<file path="config.mk">
export PLATFORM = asap7
export DESIGN_NAME = cv32e40p_id_issue_ctrl
export DESIGN_NICKNAME = d
export VERILOG_FILES = /design/src/rtl/cv32e40p_pkg.sv /design/src/rtl/cv32e40p_id_ex_reg.sv /design/src/rtl/cv32e40p_id_issue_ctrl.sv
export SDC_FILE = /design/constraint.sdc
export NUM_CORES = 1
export LEC_CHECK = 0
export ABC_AREA = 1
export BUFFER_PORTS_ARGS = -buffer_cell BUFx4_ASAP7_75t_R
export CORE_MARGIN = 1.2
export CORE_UTILIZATION = 25
export CORNER = TC
export CTS_CLUSTER_SIZE = 14
export DETAILED_ROUTE_END_ITERATION = 7
export PLACE_DENSITY = 0.55
export SLEW_MARGIN = 15
export SYNTH_ARGS = -nofsm -noshare
export SYNTH_HDL_FRONTEND = slang
export SYNTH_HIERARCHICAL = 1
export SYNTH_MINIMUM_KEEP_SIZE = 0
export SYNTH_SLANG_ARGS = --single-unit
</file>
<file path="constraint.sdc">
# times in ps, capacitances in fF
create_clock -name clk -period 430 [get_ports clk]
set_input_delay 43 -clock clk [delete_from_list [all_inputs] [get_ports clk]]
set_output_delay 43 -clock clk [all_outputs]
set_load 2 [all_outputs]
</file>
<file path="src/rtl/cv32e40p_pkg.sv">
// Shared types and constants for the ID-stage issue control slice.
package cv32e40p_pkg;

  typedef enum logic [1:0] {
    RUN     = 2'd0,
    DRAIN   = 2'd1,
    EXC_REQ = 2'd2,
    FLUSH   = 2'd3
  } id_issue_state_e;

  localparam int         EXC_CAUSE_W           = 5;
  localparam logic [4:0] EXC_CAUSE_FETCH_FAULT = 5'd1;
  localparam logic [4:0] EXC_CAUSE_ILLEGAL_C   = 5'd2;

endpackage

</file>
<file path="src/rtl/cv32e40p_id_ex_reg.sv">
// One-entry ID/EX issue register: clear beats load, load beats drain, else hold.
module cv32e40p_id_ex_reg
  import cv32e40p_pkg::*;
(
  input  logic        clk,
  input  logic        rst,
  input  logic        load_i,
  input  logic        drain_i,
  input  logic        clear_i,
  input  logic [31:0] instr_i,
  input  logic [31:0] pc_i,
  input  logic        compressed_i,
  output logic        valid_o,
  output logic [31:0] instr_o,
  output logic [31:0] pc_o,
  output logic        compressed_o
);

  logic        valid_q, valid_d;
  logic [31:0] instr_q, instr_d;
  logic [31:0] pc_q, pc_d;
  logic        compressed_q, compressed_d;

  always_comb begin
    valid_d      = valid_q;
    instr_d      = instr_q;
    pc_d         = pc_q;
    compressed_d = compressed_q;
    if (clear_i) begin
      valid_d = 1'b0;
    end else if (load_i) begin
      valid_d      = 1'b1;
      instr_d      = instr_i;
      pc_d         = pc_i;
      compressed_d = compressed_i;
    end else if (drain_i) begin
      valid_d = 1'b0;
    end
  end

  always_ff @(posedge clk) begin
    if (rst) begin
      valid_q      <= 1'b0;
      instr_q      <= 32'd0;
      pc_q         <= 32'd0;
      compressed_q <= 1'b0;
    end else begin
      valid_q      <= valid_d;
      instr_q      <= instr_d;
      pc_q         <= pc_d;
      compressed_q <= compressed_d;
    end
  end

  assign valid_o      = valid_q;
  assign instr_o      = instr_q;
  assign pc_o         = pc_q;
  assign compressed_o = compressed_q;

endmodule

</file>
<file path="src/rtl/cv32e40p_id_issue_ctrl.sv">
// ID-stage consumer of the IF/ID handshake: issues into EX and turns faulty
// entries into a held exception request, flushing the entry once acknowledged.
module cv32e40p_id_issue_ctrl
  import cv32e40p_pkg::*;
#(
  parameter int                   CAUSE_W           = EXC_CAUSE_W,
  parameter logic [CAUSE_W-1:0]   FETCH_FAULT_CAUSE = CAUSE_W'(EXC_CAUSE_FETCH_FAULT),
  parameter logic [CAUSE_W-1:0]   ILLEGAL_CAUSE     = CAUSE_W'(EXC_CAUSE_ILLEGAL_C)
) (
  input  logic               clk,
  input  logic               rst,
  input  logic               instr_valid_id_i,
  input  logic [31:0]        instr_rdata_id_i,
  input  logic [31:0]        pc_id_i,
  input  logic               is_compressed_id_i,
  input  logic               illegal_c_insn_id_i,
  input  logic               is_fetch_failed_i,
  input  logic               ex_ready_i,
  input  logic               flush_i,
  input  logic               exc_ack_i,
  output logic               id_ready_o,
  output logic               clear_instr_valid_o,
  output logic               halt_if_o,
  output logic               issue_valid_o,
  output logic [31:0]        issue_instr_o,
  output logic [31:0]        issue_pc_o,
  output logic               issue_compressed_o,
  output logic               exc_req_o,
  output logic [CAUSE_W-1:0] exc_cause_o,
  output logic [31:0]        exc_pc_o
);

  id_issue_state_e    state_q, state_d;
  logic               exc_req_q, exc_req_d;
  logic [CAUSE_W-1:0] exc_cause_q, exc_cause_d;
  logic [31:0]        exc_pc_q, exc_pc_d;

  logic free;
  logic exc_trig;
  logic load;
  logic clear_instr_valid;

  assign free     = ~issue_valid_o | ex_ready_i;
  assign exc_trig = is_fetch_failed_i | (instr_valid_id_i & illegal_c_insn_id_i);

  always_comb begin
    state_d           = state_q;
    exc_req_d         = exc_req_q;
    exc_cause_d       = exc_cause_q;
    exc_pc_d          = exc_pc_q;
    load              = 1'b0;
    clear_instr_valid = 1'b0;
    if (flush_i) begin
      state_d           = RUN;
      exc_req_d         = 1'b0;
      clear_instr_valid = 1'b1;
    end else begin
      unique case (state_q)
        RUN: begin
          if (exc_trig) begin
            // An already-empty issue register skips DRAIN entirely.
            state_d     = issue_valid_o ? DRAIN : EXC_REQ;
            exc_req_d   = ~issue_valid_o;
            exc_cause_d = is_fetch_failed_i ? FETCH_FAULT_CAUSE : ILLEGAL_CAUSE;
            exc_pc_d    = pc_id_i;
          end else if (instr_valid_id_i && free) begin
            load              = 1'b1;
            clear_instr_valid = 1'b1;
          end
        end
        DRAIN: begin
          if (!issue_valid_o) begin
            state_d   = EXC_REQ;
            exc_req_d = 1'b1;
          end
        end
        EXC_REQ: begin
          if (exc_ack_i) begin
            state_d   = FLUSH;
            exc_req_d = 1'b0;
          end
        end
        FLUSH: begin
          clear_instr_valid = 1'b1;
          state_d           = RUN;
        end
        default: state_d = RUN;
      endcase
    end
  end

  always_ff @(posedge clk) begin
    if (rst) begin
      state_q     <= RUN;
      exc_req_q   <= 1'b0;
      exc_cause_q <= '0;
      exc_pc_q    <= 32'd0;
    end else begin
      state_q     <= state_d;
      exc_req_q   <= exc_req_d;
      exc_cause_q <= exc_cause_d;
      exc_pc_q    <= exc_pc_d;
    end
  end

  cv32e40p_id_ex_reg u_id_ex_reg (
    .clk          (clk),
    .rst          (rst),
    .load_i       (load),
    .drain_i      (ex_ready_i),
    .clear_i      (flush_i),
    .instr_i      (instr_rdata_id_i),
    .pc_i         (pc_id_i),
    .compressed_i (is_compressed_id_i),
    .valid_o      (issue_valid_o),
    .instr_o      (issue_instr_o),
    .pc_o         (issue_pc_o),
    .compressed_o (issue_compressed_o)
  );

  assign id_ready_o          = (state_q == RUN) & free & ~flush_i;
  assign halt_if_o           = (state_q != RUN);
  assign clear_instr_valid_o = clear_instr_valid;
  assign exc_req_o           = exc_req_q;
  assign exc_cause_o         = exc_cause_q;
  assign exc_pc_o            = exc_pc_q;

endmodule

</file>
== Yosys cells after proc, flatten, opt, wreduce, memory -nomap -nowiden ==
Index checks and enable logic that the tools add are counted.
Cells by class
  eq/ne operators: 6
  multiplexer cells: 18
  bitwise gates (word level): 7
  reductions and logical operators: 10
Operators by type and width (number)
  1-bit 2-to-1 mux: 10
  2-bit 2-to-1 mux: 5
  2-bit case mux with 4 select lines: 1
  2-bit inequality test, second input constant: 3
  3-bit AND reduction: 2
  2-bit == test, second input constant: 2
  4-bit AND reduction: 1
  2-bit nonzero test: 2
  1-bit AND: 3
  1-bit case mux with 3 select lines: 1
  3-bit nonzero test: 1
  2-bit by 1-bit == test with 1-bit output, second input constant: 1
  2-bit logical NOT: 1
  1-bit NOT: 2
  1-bit bitwise OR: 2
  1-bit case mux with 2 select lines: 1
  2-bit AND reduction: 1
  2-bit OR reduction: 1
  1-bit logical AND: 1
Word-level totals
  register bits after elaboration: 106
  input port bits: 73
  output and inout bits: 107
  word-level logic and storage cells: 49

== Logic depth before layout (Yosys ltp) ==
Gate-level depths: netlist (run 1).
  word-level depth: 8
  mapped depth: 11

== Modules after synthesis ==
The synthesis (run 1) kept the hierarchy.
By module, submodules not included
  cv32e40p_id_ex_reg: instances 1, cells an instance 371, area an instance 52.867 um^2
  cv32e40p_id_issue_ctrl: instances 1, cells an instance 191, area an instance 25.428 um^2

== Worst setup path after synthesis (run 1) ==
No wires, ideal clock.
  path kind: flip-flop to flip-flop
  start point: reg state_q[0]
  end point: reg u_id_ex_reg.instr_q[0], in the netlist u_id_ex_reg/instr_o[0]
  library setup time: 21.5 ps
  data arrival time: 268.0 ps
  path slack: 140.5 ps
  stages on the path, launching flop included: 10
  path buffers: 3
  period minus slack after synthesis: 289.5 ps
  cells stage by stage: DFFHQNx1 AND2x2 INVx2 OR3x1 NOR2x1 BUFx3 BUFx6f BUFx6f NAND3x1 AOI21x1
Between the ends
  word-level cells in the longest chain between the ends: 4
Ends and longest elaborated chain
  start, declared: line cv32e40p_id_issue_ctrl.sv:33  | id_issue_state_e state_q, state_d;
  start signal, assigned: line cv32e40p_id_issue_ctrl.sv:99  | state_q <= state_d;
  2-bit logical NOT: line cv32e40p_id_issue_ctrl.sv:58  | unique case (state_q)
  1-bit 2-to-1 mux: line cv32e40p_id_issue_ctrl.sv:58
  1-bit 2-to-1 mux: line cv32e40p_id_issue_ctrl.sv:53  | if (flush_i) begin
  named net load: line cv32e40p_id_issue_ctrl.sv:40  | logic load;
  2-bit AND reduction (no source line)
  end signal, assigned: line cv32e40p_id_ex_reg.sv:49  | instr_q <= instr_d;
  end, declared: line cv32e40p_id_ex_reg.sv:20  | logic [31:0] instr_q, instr_d;
The timed path passes the listed nets, and every way through them passes these cells.
A chain may end at the register's enable or synchronous reset.

== Worst setup path after layout (run 1) ==
  start point: reg state_q[0]
  end point: reg u_id_ex_reg.pc_q[18], in the netlist u_id_ex_reg/pc_o[18]
Between the ends
  word-level cells in the longest chain between the ends: 4
Ends and longest elaborated chain
  2-bit logical NOT: line cv32e40p_id_issue_ctrl.sv:58
  1-bit 2-to-1 mux: line cv32e40p_id_issue_ctrl.sv:58
  1-bit 2-to-1 mux: line cv32e40p_id_issue_ctrl.sv:53
  named net load: line cv32e40p_id_issue_ctrl.sv:40
  2-bit AND reduction (no source line)
  end signal, assigned: line cv32e40p_id_ex_reg.sv:50  | pc_q <= pc_d;
  end, declared: line cv32e40p_id_ex_reg.sv:21  | logic [31:0] pc_q, pc_d;
The timed path passes the listed nets, and every way through them passes these cells.

==> impl_metrics.yaml, run 1 <==
drt:
  ant_nets: 0
  viasPerCell: 6.019
  drt_iter0_markers: 42
  wl_per_cell_um: 2.087
  dr.max_layer_used: "M5"
  wl_m3_um: 861
  vias: 5417
  dr_wl_m4_um: 172
  first_pass_iters: 4
  drt-total-wl_mm: 1.878
  m2_length_um: 730
  route.detailed.drc: 0
floorplan:
  die_area_um2: 403.8
  core-area_um2: 304.2
  rows: 64
  fp.dieW_um: 20.10
  die_h_um: 20.10
  ios: 180
  start_util: 0.2574
setup_path:
  start_kind: "register"
  r2r_cells: 7
  crit_required_ps: 482
  cp.arrival_ps: 407
  crit_path_top_delay_cell: "DFFHQNx1"
  r2r_slack_ps: 76
  critical_path_class: "register to register"
  endpoint_kind: "register"
  crit_path_max_fanout: 66
  r2r-start: "state_q[0]"
  max_stage_delay_ps: 80
  critical_path.cell_chain: "AND2x2 > INVx2 > OR3x1 > NOR2x1 > BUFx6f > NAND3x1 > AOI21x1"
  r2r-end: "u_id_ex_reg/pc_o[18]"
finish:
  stdcell_area_um2: 101.3
  drive_gt1_frac: 0.3536
  final_nets: 840
  finalNonFillerCells: 900
  syn_to_final_growth_pct: 29.37
  n_antenna_cell: 0
yosys:
  synth.top_cell.area_share: 0.3836
  synth_cell_types: 22
  syn_area_um2: 78.30
  synth-seq-area-share: 0.3836
  yosys_warnings: 33
  ys_seq_elements: 103
  yosys.area.top_type: "DFFHQNx1"
  synthTopCellsByCount: "106 x INVx1, 103 x DFFHQNx1, 102 x AOI21x1"
  yosysMostFrequentCell: "INVx1"
  postSynthCellCount: 562
  async_flop_share: 0
  synth.avg_cell_area_um2: 0.1393
  ys_dominant_reg_cell: "DFFHQNx1"
  synth_area_leaders: "DFFHQNx1 38%, AOI21x1 15%, OAI21x1 15%"
worst_hold_path:
  min_from: "instr_rdata_id_i[2]"
  hold_class: "primary input to register"
  min_to: "u_id_ex_reg/instr_o[2]"
  whs_path_depth: 3
sta:
  tns_ps: 0
  hold_viol: 0
  setup_violations: 0
  slew_viol_final: 0
  tightest_slew_ps: 209.8
  rsz0062_at_grt: "no"
  hold_ws_ps: 4.423
  max_freq_mhz: 2822
  clock_skew_ps: 4.829
  finalCriticalPeriod_ps: 354.4
  relSlewSlack: 0.3445
  post-route-period-util: 0.8241
clock_network:
  cts_sinks: 103
  clkTransAtPathRegs_ps: 34
  root_buffer: "BUFx4"
  h-tree-depth: 3
  cts_tree: "done"
  cts_hold_repair.buffers: 33
  post-cts-setup-buffers: 0
  clk_latency_ps: 69
  cts_buffers: 9
  cts.path.max_buffers: 2
  cts_resized: 0
global_routing:
  grt_pass1_wl_mm: 2.871
  grt-ovfl-total: 0
  grt_max_degree: 69
  grt_pass1_vias: 5172
  track_usage: 0.05670
placement:
  placed_cells: 833
  postPlaceCellArea_um2: 95.75
  port_buffers: 176
  post-dp-hpwl_mm: 1.369
  place.gp.congestion: 0.5209
pwr:
  power.leakage_nw: 94.22
  peakVddDrop_mv: 1.646
  p_per_area_nw_per_um2: 5994
run_status:
  outcome: "completed"
run:
  maxCapViolCount: 0
[layout by cell type, fill, tap and decap left out]
cell type,instances
DFFHQNx1,103
INVx2,4
AND2x2,2
NOR2x1,5
NAND2x2,1
TIELOx1,3
OR3x1,1
BUFx2,51
INVx8,1
AOI21x1,102
BUFx4f,1
INVx5,2
BUFx6f,6
AND3x1,1
NAND2x1,6
INVx1,106
AND3x4,1
OA21x2,4
BUFx3,10
OR4x1,1
BUFx4,185
BUFx10,1
INVx3,2
INVx6,2
OAI21x1,100
NAND3x1,71
[worst max-delay path, delay by kind of cell, from the launching register on]
kind / cells / cell delay (ps)
buffers and inverters: 2 / 80
DFF: 1 / 80
AOI/OAI and AO/OA: 1 / 16
and+or+nand+nor: 4 / 123
[cell type report]
type / instances / area, µm²
tap: 128 / 3.732
clock buffer: 11 / 1.239
timing repair buffer: 243 / 23.43
inverter: 112 / 5.016
fill: 1394 / 202.9
tie: 3 / 0.1312
multi-input combinational: 295 / 37.12
clock inverter: 5 / 0.5832
sequential: 103 / 30.03
[power by group]
| group | internal (W) | switching (W) |
|---|---|---|
| logic | 0.0000573 | 0.0000733 |
| registers | 0.000297 | 0.00000728 |
| clock network | 0.0000607 | 0.000111 |
| total | 0.000415 | 0.000192 |
[sequential cells by signal, summed over array words and instances, names as in the netlist]
name	count
u_id_ex_reg/compressed_o	1
exc_req_o	1
exc_cause_o	2
state_q	2
u_id_ex_reg/instr_o	32
u_id_ex_reg/valid_o	1
u_id_ex_reg/pc_o	32
exc_pc_o	32
[through the flow]
stage                 util  setup WS, ps  total power [W]
finish              0.3330         75.64        0.0006071
detailed placement  0.3148         93.22        0.0004420
CTS                 0.3287         84.28        0.0006116
global placement    0.3148         93.79        0.0004420
floorplan                -         140.5        0.0003979
global route        0.3330         64.79        0.0006268
[how the worst max path moves through the flow]
| stage | startpoint | endpoint | slack (ps) | cells past startpoint |
|---|---|---|---|---|
| 2_1_floorplan | state_q[0] | u_id_ex_reg/instr_o[0] | 141 | 9 |
| 3_3_place_gp | state_q[0] | u_id_ex_reg/pc_o[19] | 94 | 7 |
| 3_5_place_dp | state_q[0] | u_id_ex_reg/pc_o[25] | 93 | 7 |
| 4_1_cts | state_q[0] | u_id_ex_reg/pc_o[19] | 84 | 7 |
| 5_1_grt | state_q[0] | u_id_ex_reg/instr_o[0] | 65 | 7 |
| 6_report | state_q[0] | u_id_ex_reg/pc_o[18] | 76 | 7 |
[routing by layer]
metal / up-vias / track usage
M7: - / 0
M6: 0 / 0
M5: 0 / 0.02380
M4: 114 / 0.02725
M3: 267 / 0.1065
M2: 2822 / 0.1207
M1: 2214 / -
[cell families after synthesis]
logic type,after synthesis,share of synthesized area
AO/OA/AOI/OAI,206,0.3061
buffers and inverters,163,0.1417
flip-flops,103,0.3836
AND/OR/NAND/NOR,89,0.1680
other,1,0.0005587
No activity file was read; power rests on OpenSTA's default activity.
==> run 2: changes to the inputs <==
Settings changed: PLACE_DENSITY 0.55 to 0.56.
Clock period 430 ps to 290 ps, I/O delays scaled along.
==> impl_metrics.yaml, run 2 (synthesized netlist as in run 1, its figures left out) <==
clock_network:
  cts.path.max_buffers: 2
  root_buffer: "BUFx4"
  cts_sinks: 103
  h-tree-depth: 3
  clkTransAtPathRegs_ps: 34
  cts_buffers: 9
  clk_latency_ps: 68
  cts_tree: "done"
finish:
  final_nets: 903
  fillers: 1429
  drive_gt1_frac: 0.4036
  syn_to_final_growth_pct: 36.93
  finalNonFillerCells: 963
  layout_common_cells: "184 x BUFx4, 105 x INVx1, 103 x DFFHQNx1, 102 x AOI21x1, 100 x OAI21x1"
  n_antenna_cell: 0
  layout_commonest_cell: "BUFx4"
placement:
  placed_cells: 849
  place.gp.congestion: 0.5204
  port_buffers: 176
  post-dp-hpwl_mm: 1.434
run:
  maxCapViolCount: 0
drt:
  viasPerCell: 5.858
  wl_per_cell_um: 1.995
  wl_m3_um: 900
  ant_nets: 0
  m2_length_um: 749
  route.detailed.drc: 0
  dr_wl_m4_um: 163
  drt-total-wl_mm: 1.921
  vias: 5641
  drt_iter0_markers: 86
  first_pass_iters: 4
global_routing:
  use_m3: 0.1130
  track_usage: 0.05799
  grt_util_m2: 0.1214
  grt-ovfl-total: 0
  grt_max_degree: 41
  grt_pass1_vias: 5596
  grt_pass1_wl_mm: 2.969
  grt.busiest_layer: "M2"
  use_m4: 0.02821
floorplan:
  fp.dieW_um: 20.10
  ios: 180
  die_h_um: 20.10
  die_area_um2: 403.8
  rows: 64
  start_util: 0.2574
  core-area_um2: 304.2
setup_path:
  critical_path_class: "register to register"
  cp.arrival_ps: 339
  endpoint_kind: "register"
  crit_required_ps: 349
  start_kind: "register"
  crit_path_max_fanout: 29
pwr:
  p_per_area_nw_per_um2: 8593
  peakVddDrop_mv: 1.896
  power.leakage_nw: 102.1
sta:
  max_freq_mhz: 3566
  slew_viol_final: 0
  tns_ps: 0
  rsz0062_at_grt: "yes"
  finalCriticalPeriod_ps: 280.4
  relSlewSlack: 0.4318
  setup_violations: 0
  hold_viol: 0
  post-route-period-util: 0.9670
  clock_skew_ps: 5.018
  tightest_slew_ps: 181.8
run_status:
  outcome: "completed"
worst_hold_path:
  hold_class: "primary input to register"
[run 2: report_power, final]
group	total [W]	internal (W)	leakage, nW	switching (W)
logic	0.000210	0.0000977	76.9	0.000112
clock network	0.000260	0.0000975	2.38	0.000162
registers	0.000451	0.000441	22.8	0.0000103
[run 2: final cells by class]
cell class                 instances  area (µm²)  area share
inverter                         112       5.030     0.04692
timing repair buffer             306       28.81      0.2687
clock inverter                     5      0.9623    0.008976
tie                                3      0.1312    0.001224
sequential                       103       30.03      0.2802
tap                              128       3.732     0.03482
clock buffer                      11       1.327     0.01238
multi-input combinational        295       37.18      0.3468
[run 2: metrics by stage]
step                      hold WS, ps  instance area (µm²)    util  total power [W]  worst slack, ps
after floorplan                 23.71                78.38       -        0.0005899           0.5084
after global placement          52.98                97.67  0.3211        0.0006608            22.53
after global routing           0.1518                107.2  0.3524        0.0009511           -3.258
after CTS                      0.2537                106.3  0.3495        0.0009275            2.988
after detailed placement        53.09                97.67  0.3211        0.0006605            20.55
final                           4.278                107.2  0.3524        0.0009213            9.576
[run 2: path summary, 6_finish.rpt]
kind / start / to / slack, ps / depth (start not counted)
worst min register to register: exc_pc_o[11] / exc_pc_o[11] / 52 / 1
worst min-delay path: pc_id_i[27] / exc_pc_o[27] / 4 / 4
worst max register to register: u_id_ex_reg/valid_o / u_id_ex_reg/pc_o[6] / 10 / 9
worst max-delay path: u_id_ex_reg/valid_o / u_id_ex_reg/pc_o[6] / 10 / 9
[run 2: worst max-delay path, stage by stage, from the launching register on]
cell and delay, ps:
DFFHQNx1 61, INVx1 17, INVx2 12, OAI21x1 9, OR3x1 36, NOR2x1 33, BUFx24 41, NAND3x1 17
AOI21x1 14, BUFx2 20
[run 2: metal layers]
layer | part of all wire | vias to the layer above
M7 | 0 | -
M6 | 0 | 0
M5 | 0.056 | 0
M4 | 0.085 | 115
M3 | 0.47 | 236
M2 | 0.39 | 2950
M1 | - | 2340
[run 2: what timing repair did]
| item | CTS | global route |
|---|---|---|
| setup endpoints to repair | 0 | 2 |
| setup buffers | 0 | 1 |
| hold buffers | 87 | 10 |
| gates resized for setup | 0 | 3 |
| endpoints found under the hold margin | 99 | 10 |
==> run 3: changes to the inputs <==
Settings changed: PLACE_DENSITY 0.56 to 0.55, SLEW_MARGIN 15 to 20, TNS_END_PERCENT set to 1.
Clock period 290 ps to 276 ps, I/O delays scaled along.
==> impl_metrics.yaml, run 3 (synthesized netlist as in run 1, its figures left out) <==
global_routing:
  track_usage: 0.05773
  grt-ovfl-total: 0
  grt_pass1_wl_mm: 2.986
  grt.busiest_layer: "M2"
  grt_util_m2: 0.1220
  grt_max_degree: 36
  grt_pass1_vias: 5623
  use_m4: 0.02525
  use_m3: 0.1137
sta:
  max_freq_mhz: 3668
  rsz0062_at_grt: "yes"
  tightest_slew_ps: 173.6
  tns_ps: 0
  finalCriticalPeriod_ps: 272.6
  setup_violations: 0
  hold_viol: 0
  relSlewSlack: 0.4576
  slew_viol_final: 0
  post-route-period-util: 0.9878
  clock_skew_ps: 5.568
clock_network:
  cts_buffers: 9
  clk_latency_ps: 69
  cts.path.max_buffers: 2
  root_buffer: "BUFx4"
  cts_tree: "done"
  cts_sinks: 103
  clkTransAtPathRegs_ps: 34
  h-tree-depth: 3
placement:
  port_buffers: 176
  postPlaceCellArea_um2: 97.57
  post-dp-hpwl_mm: 1.432
  place.gp.congestion: 0.5249
  placed_cells: 846
floorplan:
  ios: 180
  die_h_um: 20.10
  fp.dieW_um: 20.10
  die_area_um2: 403.8
  core-area_um2: 304.2
  start_util: 0.2574
  rows: 64
setup_path:
  path_buf_inv: 2
  start_kind: "register"
  cp.arrival_ps: 245
  critical_path.cell_chain: "AND2x4 > INVx3 > OR3x1 > NAND2x1 > BUFx6f"
  critical_path_class: "register to primary output"
  crit_path_top_delay_cell: "DFFHQNx2"
  max_stage_delay_ps: 64
  crit_path_max_fanout: 3
  crit_family: "simple AND/OR/NAND/NOR gates"
  crit_required_ps: 248
  endpoint_kind: "primary output"
finish:
  finalNonFillerCells: 959
  layout_commonest_cell: "BUFx4"
  post-route-util: 0.3536
  layout_common_cells: "184 x BUFx4, 104 x INVx1, 102 x AOI21x1, 101 x DFFHQNx1, 100 x OAI21x1"
  n_antenna_cell: 0
  final_nets: 899
  syn_to_final_growth_pct: 37.37
  fillers: 1475
  stdcell_area_um2: 107.6
  drive_gt1_frac: 0.4079
pwr:
  peakVddDrop_mv: 2.861
  p_total_w: 0.001014
  power.leakage_nw: 103.1
  p_per_area_nw_per_um2: 9430
drt:
  first_pass_iters: 2
  vias: 5622
  drt_iter0_markers: 37
  ant_nets: 0
  wl_per_cell_um: 1.980
  viasPerCell: 5.862
  route.detailed.drc: 0
  drt-total-wl_mm: 1.899
worst_hold_path:
  hold_class: "primary input to register"
run_status:
  outcome: "completed"
run:
  maxCapViolCount: 0
run 3: changes by cell type in the layout (fill, tap and decap cells not counted), sizes merged:
cell	before	now
BUF	317	314
CKINVDC	2	1
run 3: metrics by stage:
stage	hold slack, ps	worst slack [ps]
floorplan	22.31	-0.6107
global placement	52.74	3.163
detailed placement	53.01	-1.686
CTS	0.1115	1.731
global route	0.3823	-7.586
finish	3.408	3.374
run 3: final timing paths:
| check | start | cells after the start | endpoint | slack, ps |
|---|---|---|---|---|
| worst min-delay path | pc_id_i[22] | 4 | exc_pc_o[22] | 3 |
| worst max-delay path | state_q[1] | 5 | clear_instr_valid_o | 3 |
| worst max register to register | state_q[1] | 7 | u_id_ex_reg/instr_o[2] | 14 |
| worst min register to register | exc_pc_o[1] | 1 | exc_pc_o[1] | 52 |
run 3: final cells by class:
type / instances / area [µm²] / share of cell area
multi-input cells: 295 / 37.43 / 0.3480
flip-flops and latches: 103 / 30.06 / 0.2795
repair buffers: 302 / 28.58 / 0.2657
inverters: 112 / 5.059 / 0.04704
well taps: 128 / 3.732 / 0.03470
clock buffers: 12 / 1.910 / 0.01776
clock inverters: 4 / 0.6561 / 0.006100
tie cells: 3 / 0.1312 / 0.001220
run 3: power by group:
group          internal [W]  switching (W)
Sequential         0.000463      0.0000110
Clock              0.000148       0.000170
Combinational      0.000103       0.000119
Total              0.000714       0.000300
run 3: worst register-to-register path, stage delays in order, from the launching register on:
cell and delay, ps:
DFFHQNx2 64, AND2x4 23, INVx3 8, OR3x1 39
NOR2x2 25, BUFx10 36, NAND3x1 37, AOI21x1 14
run 3: what timing repair did:
item                                    in CTS  in global routing
pin swaps                                    0                  3
endpoints found under the setup margin      53                 68
setup buffers                                1                  1
endpoints found under the hold margin      100                  7
hold buffers                                88                  7
resized for setup                            1                  6
run 3: metal layers:
metal / share of wire / routed length [µm]
M7: 0 / 0
M6: 0 / 0
M5: 0.058 / 110
M4: 0.084 / 159
M3: 0.47 / 889
M2: 0.39 / 740
